### src/rtl/button_event_ctrl_if.sv
// Button event bus: raw button/enable in, debounced level, event pulses and FSM state out.
// master = the controller, slave = the consumer that drives the button and takes the events.
interface button_event_ctrl_if;
   logic       btn_in;
   logic       enable;
   logic       btn_level;
   logic       press_pulse;
   logic       release_pulse;
   logic       long_pulse;
   logic       repeat_pulse;
   logic [2:0] state_o;

   modport master (
      input  btn_in, enable,
      output btn_level, press_pulse, release_pulse, long_pulse, repeat_pulse, state_o
   );

   modport slave (
      output btn_in, enable,
      input  btn_level, press_pulse, release_pulse, long_pulse, repeat_pulse, state_o
   );
endinterface

### src/rtl/button_event_ctrl.sv
// Turns a raw bouncing push-button into clean single-cycle press/release/long/repeat events.
// Chain: synchroniser -> debounce FSM with shared counter -> registered pulses.
module button_event_ctrl #(
   parameter int unsigned SYNC_STAGES  = 2,
   parameter int unsigned DEBOUNCE_CYC = 20,
   parameter int unsigned LONG_CYC     = 100,
   parameter int unsigned REPEAT_CYC   = 25,
   parameter int unsigned CNT_W        = 16
) (
   input logic                  clk,
   input logic                  reset_n,
   button_event_ctrl_if.master  bus
);

   typedef enum logic [2:0] {
      IDLE     = 3'd0,
      DB_PRESS = 3'd1,
      HELD     = 3'd2,
      REPEAT   = 3'd3,
      DB_REL   = 3'd4
   } state_e;

   localparam logic [CNT_W-1:0] DEB_LAST  = CNT_W'(DEBOUNCE_CYC - 1);
   localparam logic [CNT_W-1:0] LONG_LAST = CNT_W'(LONG_CYC - 1);
   localparam logic [CNT_W-1:0] REP_LAST  = CNT_W'(REPEAT_CYC - 1);

   logic [SYNC_STAGES-1:0] sync_q;
   logic                   btn_s;
   state_e                 state_q;
   logic [CNT_W-1:0]       cnt_q;
   logic                   long_done_q;
   logic                   level_q;
   logic                   press_q;
   logic                   release_q;
   logic                   long_q;
   logic                   repeat_q;

   // Metastability synchroniser for the asynchronous button
   always_ff @(posedge clk or negedge reset_n) begin
      if (!reset_n) sync_q <= '0;
      else          sync_q <= {sync_q[SYNC_STAGES-2:0], bus.btn_in};
   end

   assign btn_s = sync_q[SYNC_STAGES-1];

   // Debounce / hold FSM; cnt_q is shared by all timed states and cleared on each entry
   always_ff @(posedge clk or negedge reset_n) begin
      if (!reset_n) begin
         state_q     <= IDLE;
         cnt_q       <= '0;
         long_done_q <= 1'b0;
         level_q     <= 1'b0;
         press_q     <= 1'b0;
         release_q   <= 1'b0;
         long_q      <= 1'b0;
         repeat_q    <= 1'b0;
      end else begin
         press_q   <= 1'b0;
         release_q <= 1'b0;
         long_q    <= 1'b0;
         repeat_q  <= 1'b0;
         unique case (state_q)
            IDLE: begin
               if (btn_s && bus.enable) begin
                  state_q <= DB_PRESS;
                  cnt_q   <= '0;
               end
            end
            DB_PRESS: begin
               if (!btn_s || !bus.enable) begin
                  state_q <= IDLE;
                  cnt_q   <= '0;
               end else if (cnt_q == DEB_LAST) begin
                  state_q     <= HELD;
                  cnt_q       <= '0;
                  level_q     <= 1'b1;
                  press_q     <= 1'b1;
                  long_done_q <= 1'b0;
               end else begin
                  cnt_q <= cnt_q + CNT_W'(1);
               end
            end
            HELD: begin
               // A falling button wins over a terminating long count
               if (!btn_s) begin
                  state_q <= DB_REL;
                  cnt_q   <= '0;
               end else if (cnt_q == LONG_LAST) begin
                  state_q     <= REPEAT;
                  cnt_q       <= '0;
                  long_q      <= bus.enable;
                  long_done_q <= 1'b1;
               end else begin
                  cnt_q <= cnt_q + CNT_W'(1);
               end
            end
            REPEAT: begin
               if (!btn_s) begin
                  state_q <= DB_REL;
                  cnt_q   <= '0;
               end else if (cnt_q == REP_LAST) begin
                  cnt_q    <= '0;
                  repeat_q <= bus.enable;
               end else begin
                  cnt_q <= cnt_q + CNT_W'(1);
               end
            end
            DB_REL: begin
               if (btn_s) begin
                  state_q <= long_done_q ? REPEAT : HELD;
                  cnt_q   <= '0;
               end else if (cnt_q == DEB_LAST) begin
                  state_q   <= IDLE;
                  cnt_q     <= '0;
                  level_q   <= 1'b0;
                  release_q <= 1'b1;
               end else begin
                  cnt_q <= cnt_q + CNT_W'(1);
               end
            end
            default: begin
               state_q <= IDLE;
               cnt_q   <= '0;
            end
         endcase
      end
   end

   assign bus.btn_level     = level_q;
   assign bus.press_pulse   = press_q;
   assign bus.release_pulse = release_q;
   assign bus.long_pulse    = long_q;
   assign bus.repeat_pulse  = repeat_q;
   assign bus.state_o       = state_q;

endmodule

### src/flat_wrapper.sv
// flat-port wrapper written by rule: the top's interface ports become plain ports
module button_event_ctrl_flat 
#(
   parameter int unsigned SYNC_STAGES  = 2,
   parameter int unsigned DEBOUNCE_CYC = 20,
   parameter int unsigned LONG_CYC     = 100,
   parameter int unsigned REPEAT_CYC   = 25,
   parameter int unsigned CNT_W        = 16
)
  (clk, reset_n, bus_btn_in, bus_enable, bus_btn_level, bus_press_pulse, bus_release_pulse, bus_long_pulse, bus_repeat_pulse, bus_state_o);
  button_event_ctrl_if bus_i ();
  input logic clk;
  input logic reset_n;
  input wire logic [$bits(bus_i.btn_in)-1:0] bus_btn_in;
  input wire logic [$bits(bus_i.enable)-1:0] bus_enable;
  output wire logic [$bits(bus_i.btn_level)-1:0] bus_btn_level;
  output wire logic [$bits(bus_i.press_pulse)-1:0] bus_press_pulse;
  output wire logic [$bits(bus_i.release_pulse)-1:0] bus_release_pulse;
  output wire logic [$bits(bus_i.long_pulse)-1:0] bus_long_pulse;
  output wire logic [$bits(bus_i.repeat_pulse)-1:0] bus_repeat_pulse;
  output wire logic [$bits(bus_i.state_o)-1:0] bus_state_o;
  assign bus_i.btn_in = bus_btn_in;
  assign bus_i.enable = bus_enable;
  assign bus_btn_level = bus_i.btn_level;
  assign bus_press_pulse = bus_i.press_pulse;
  assign bus_release_pulse = bus_i.release_pulse;
  assign bus_long_pulse = bus_i.long_pulse;
  assign bus_repeat_pulse = bus_i.repeat_pulse;
  assign bus_state_o = bus_i.state_o;
  button_event_ctrl #(.SYNC_STAGES(SYNC_STAGES), .DEBOUNCE_CYC(DEBOUNCE_CYC), .LONG_CYC(LONG_CYC), .REPEAT_CYC(REPEAT_CYC), .CNT_W(CNT_W)) u_core (.clk(clk), .reset_n(reset_n), .bus(bus_i));
endmodule
### config.mk
export PLATFORM = ihp-sg13g2
export DESIGN_NAME = button_event_ctrl_flat
export DESIGN_NICKNAME = d
export VERILOG_FILES = /design/src/rtl/button_event_ctrl_if.sv /design/src/rtl/button_event_ctrl.sv /design/src/flat_wrapper.sv
export SDC_FILE = /design/constraint.sdc
export NUM_CORES = 1
export LEC_CHECK = 0
export BUFFER_PORTS_ARGS = -buffer_cell sg13g2_buf_4
export CAP_MARGIN = 10
export CORE_ASPECT_RATIO = 1.1
export CORE_MARGIN = 20
export CORE_UTILIZATION = 40
export DETAILED_ROUTE_END_ITERATION = 16
export PLACE_DENSITY = 0.61
export REMOVE_ABC_BUFFERS = 1
export SYNTH_ARGS = -nofsm -noshare
export SYNTH_HDL_FRONTEND = slang
export SYNTH_SLANG_ARGS = --single-unit
### constraint.sdc
create_clock -name clk -period 1.3 [get_ports clk]
set_input_delay 0.065 -clock clk [delete_from_list [all_inputs] [get_ports clk]]
set_output_delay 0.065 -clock clk [all_outputs]
set_load 0.01 [all_outputs]
; Word-level counts from Yosys, hierarchy flattened
; Index checks and enable logic that the tools add are counted.
[word_totals]
register_bits = 27
word_cells = 77
input_bits = 4
output_inout_bits = 8
[classes]
mux = 39
n_eq_ne = 18
reduce_logical = 10
addsub = 1
[op_table]
columns = op, n
row1 = 16-bit two-way mux, 8
row2 = 16-bit one-hot mux with 5 select lines, 1
row3 = 16-bit by 5-bit == test with 1-bit output (second input constant), 2
row4 = 3-bit two-way mux, 8
row5 = 1-bit two-way mux, 19
row6 = 16-bit by 1-bit adder with 16-bit output (second input constant), 1
row7 = 16-bit by 7-bit == test with 1-bit output (second input constant), 1
row8 = 3-bit one-hot mux with 5 select lines, 1
row9 = 5-bit AND reduction, 3
row10 = 2-bit by 1-bit inequality test with 1-bit output (second input constant), 5
row11 = 3-bit by 2-bit == test with 1-bit output (second input constant), 2
row12 = 2-bit inequality test (second input constant), 3
row13 = 3-bit by 1-bit inequality test with 1-bit output (second input constant), 2
row14 = 1-bit one-hot mux with 2 select lines, 2
row15 = 2-bit nonzero test, 2
row16 = 3-bit by 1-bit == test with 1-bit output (second input constant), 1
row17 = 3-bit == test (second input constant), 1
row18 = 3-bit logical NOT, 1
row19 = 3-bit inequality test (second input constant), 1
row20 = 1-bit logical NOT, 2
row21 = 1-bit logical AND, 1
row22 = 1-bit logical OR, 1

; Depth between registers and ports, before layout
[depth]
word_depth = 4
mapped_depth = 7
ltp_nobuf = 6

; Worst setup path after synthesis
; Ideal clock, no wire load.
[synth_path]
kind = register to register
startpoint = reg u_core.cnt_q[2]
endpoint = reg u_core.cnt_q[13]
period_less_slack_ns = 1.175
t_arrival_ns = 1.058
slack_ns = 0.125
setup_ns = 0.117
n_path_buf = 0
stages_incl_launch_ff = 7
cell_sequence = dfrbpq_1 and3_2 nand4_1 nor3_2 nand4_1 nor3_1 a21o_1
[synth_via]
elab_chain_len = 4
[synth_lines]
columns = item, line_no
row1 = "start, declared", button_event_ctrl.sv:30  ; logic [CNT_W-1:0] cnt_q;
row2 = "start signal, assigned", button_event_ctrl.sv:80  ; cnt_q <= cnt_q + CNT_W'(1);
row3 = "start signal, assigned", button_event_ctrl.sv:94  ; cnt_q <= cnt_q + CNT_W'(1);
row4 = "start signal, assigned", button_event_ctrl.sv:105  ; cnt_q <= cnt_q + CNT_W'(1);
row5 = 16-bit by 1-bit adder with 16-bit output (tied with other cells), -
row6 = "16-bit two-way mux, on equally long branches (2 in a row)", -
row7 = 16-bit one-hot mux with 5 select lines (*), button_event_ctrl.sv:62  ; unique case (state_q)
; Every way passes the cells marked *; elsewhere a longest branch is shown, timed or not.
; A chain may end at the register's enable or synchronous reset.

; Worst setup path in the final report
; Ends and elaborated chain as after synthesis.

==> metrics.txt <==
status finished clean; GP Congestion 0.465; first-pass GRT wire length 6760 um; max-fanout violation count 0; DP HPWL approximately 3100 um; Area Growth Syn to Fin 19.0%; row cnt 21; most common cell in the netlist dfrbpq_1; P per Cell Area 700 nW/um^2; tap cells 0; initial antenna violation count 0; synth top area cells dfrbpq_1, nor2_1, xor2_1; delay-heaviest family, CP simple AND/OR/NAND/NOR gates; die extent in y 123 um; Syn Std Cell Area roughly 2500 sq um; Port Buf Inserts 11; final setup fails 0; Vias/cell just under 6; Clock Latency Late Sink around 0.2 ns; post-route ant nets 0; Cell Area, Placed ~2800 sq um; mean area per synthesized cell around 17 sq um; CTS max path bufs 2; register area share after synthesis between 50% and 60%; Critical Path AT between 1 and 1.5 ns; FF-to-FF setup slack 0.07 ns; Worst path max stage delay roughly 0.22 ns; Worst R2R Start u_core.cnt_q[2]; Design Area, Final between 2000 and 3000 sq um; Worst Setup SP u_core.cnt_q[2]; max-cap viol count 0; Critical Path Slowest Stage Cell dfrbpq_2; Compound-Gate Fraction of Synth Area under 10%; clock sinks 27; total number of vias about 1100; worst path cell trace and3_2 -> nand4_1 -> buf_2 -> nor3_2 -> nand4_1 -> nor3_1 -> a21o_1; Top cell by count, worst path nand4_1; worst hold path class input pin to flop; Pleak 198 nW; initial core utilization a little over two fifths; worst slew pin tran around 0.26 ns; highest clock rate 811 MHz; clock buffer count from CTS 5; Detailed Route WL slightly above 4000 um; Yosys top cell area share 53.4%; clock period minus worst slack 1.23 ns; TritonCTS clock tree done; Worst Setup End Kind flop; main combinational cell family by area after synthesis simple AND/OR/NAND/NOR gates; Core ar. slightly below 6000 sq um; Initial DRC Count 65; simple-gate share of the synthesized area 28.8%; Worst Skew roughly 0.0045 ns; largest area contributor in the netlist dfrbpq_1; n_diodes 0; non-filler instance count after layout ~190; drt pass-1 iters 4; worst reg2reg path endpoint u_core.cnt_q[13]; Commonest cells post-synth dfrbpq_1, nor2_1, nand2_1, a21oi_1, nand4_1; main flop type after synthesis dfrbpq_1; grt ovf 0; Yosys reg bits 27; Metal4 Routed Length 101 um; WL Metal3 about 1800 um; worst rel slew slack 89.5%; Final Hold Fails 0; Distinct cells, synth 24; share of cells above drive strength 1 between 10% and 20%; crit path launch type flop; worst path bufs/invs 1; nets about 190; DRC 0; RSZ-0062 raised after global routing yes; DR WL/cell ~21 um; setup TNS 0 ns; CTS H-tree lvls 2; kind of critical path flop to flop; clock slew at reported path FFs approximately 0.05 ns; worst vdd ir roughly 4.5 mV; mux cell area share after synthesis between 1 and 1.5%; Syn Inst Count 144; WP data required 1.38 ns; # IOs 12; Slew Limit Fails 0; YS warnings 1; fraction of synthesized cell area in xor and xnor cells 7.03%; largest net degree at the start of global routing 9; critical path depth 7; CP Max Fanout 4; dpl cells about 180; Metal2 wire length about 2200 um; CTS Root Cell buf_4; R2R depth 7; Die ar. between 10000 and 15000 sq um; all-layer global routing usage 4.35%; hold path cells 3; fin crit share around 95%; worst setup path end u_core.cnt_q[13]; number of global-route vias before repair between 1000 and 1500; Die X between 100 and 150 um
-- per-layer routing --
layer	vias up	share of wire [%]	global-route usage, %
Metal5	-	0	0
Metal1	605	-	-
Metal4	0	2.5	0
Metal3	8	44	7.17
Metal2	499	54	10.5
-- flip-flops by register name, indices dropped and copies added, names as in the netlist --
signal                    cells
u_core.bus.btn_level          1
u_core.bus.long_pulse         1
u_core.bus.press_pulse        1
u_core.bus.release_pulse      1
u_core.bus.repeat_pulse       1
u_core.bus.state_o            3
u_core.cnt_q                 16
u_core.long_done_q            1
u_core.sync_q                 2
-- metrics by stage --
stage / utilization (%) / hold WS, ns / worst slack [ns] / power [mW]
6_report: 49.6 / 0.0573 / 0.0677 / 2.07
5_1_grt: 49.6 / 0.0459 / -0.00916 / 2.19
4_1_cts: 48.7 / 0.0452 / 0.00618 / 2.08
3_5_place_dp: 46.9 / 0.158 / -0.0168 / 1.76
3_3_place_gp: 46.9 / 0.157 / 0.0484 / 1.76
2_1_floorplan: - / 0.0972 / 0.125 / 1.55
-- worst min path at each step --
stage | endpoint | slack (ns) | startpoint
after floorplan | u_core.sync_q[0] | 0.1 | bus_btn_in
after CTS | u_core.bus.long_pulse | 0.05 | bus_enable
final | u_core.bus.long_pulse | 0.06 | bus_enable
after global routing | u_core.bus.long_pulse | 0.05 | bus_enable
after detailed placement | u_core.sync_q[0] | 0.16 | bus_btn_in
after global placement | u_core.sync_q[0] | 0.16 | bus_btn_in
-- cell usage in the layout (no fill, tap or decap), drive strengths merged, types with 7 or more instances in the layout --
cell type | netlist | layout
nand2 | 11 | 11
nand4 | 8 | 8
xor2 | 7 | 7
a21oi | 9 | 9
dfrbpq | 27 | 27
buf | 4 | 47
nor2 | 23 | 23
nor3 | 7 | 7
nand2b | 7 | 7
-- cell type report --
type / instances / area (sq um)
clock buffers: 5 / 72.6
clock inverters: 1 / 5.44
fillers: 355 / 2990
inverters: 4 / 21.8
multi-input cells: 109 / 1120
flip-flops and latches: 27 / 1330
repair buffers: 43 / 403
-- worst register-to-register path, delay by kind of cell, from the launching register on --
| kind | cells | stage delay (ns) |
|---|---|---|
| AND/OR/NAND/NOR | 5 | 0.69 |
| flip-flops | 1 | 0.22 |
| buffers and inverters | 1 | 0.12 |
| AO/OA/AOI/OAI | 1 | 0.09 |
-- cell families (layout without fill, tap and decap cells) --
group	Yosys count	count (layout)
mux	2	2
flops	27	27
compound gates	18	18
simple gates	77	77
xor+xnor	12	12
buf+inv	8	53
-- where the power goes --
| part | switching, mW | total (mW) | internal, mW |
|---|---|---|---|
| clock network | 0.164 | 0.309 | 0.144 |
| logic | 0.281 | 0.498 | 0.217 |
| registers | 0.0438 | 1.26 | 1.22 |
-- repair_timing --
action | 4_1_cts | 5_1_grt
setup buffers | 1 | 5
resized for setup | 0 | 4
hold buffers | 1 | 0
endpoints found under the hold margin | 1 | 0
pin swaps | 2 | 5
setup endpoints to repair | 2 | 12
Note: power is estimated with default switching activity, not from simulation.
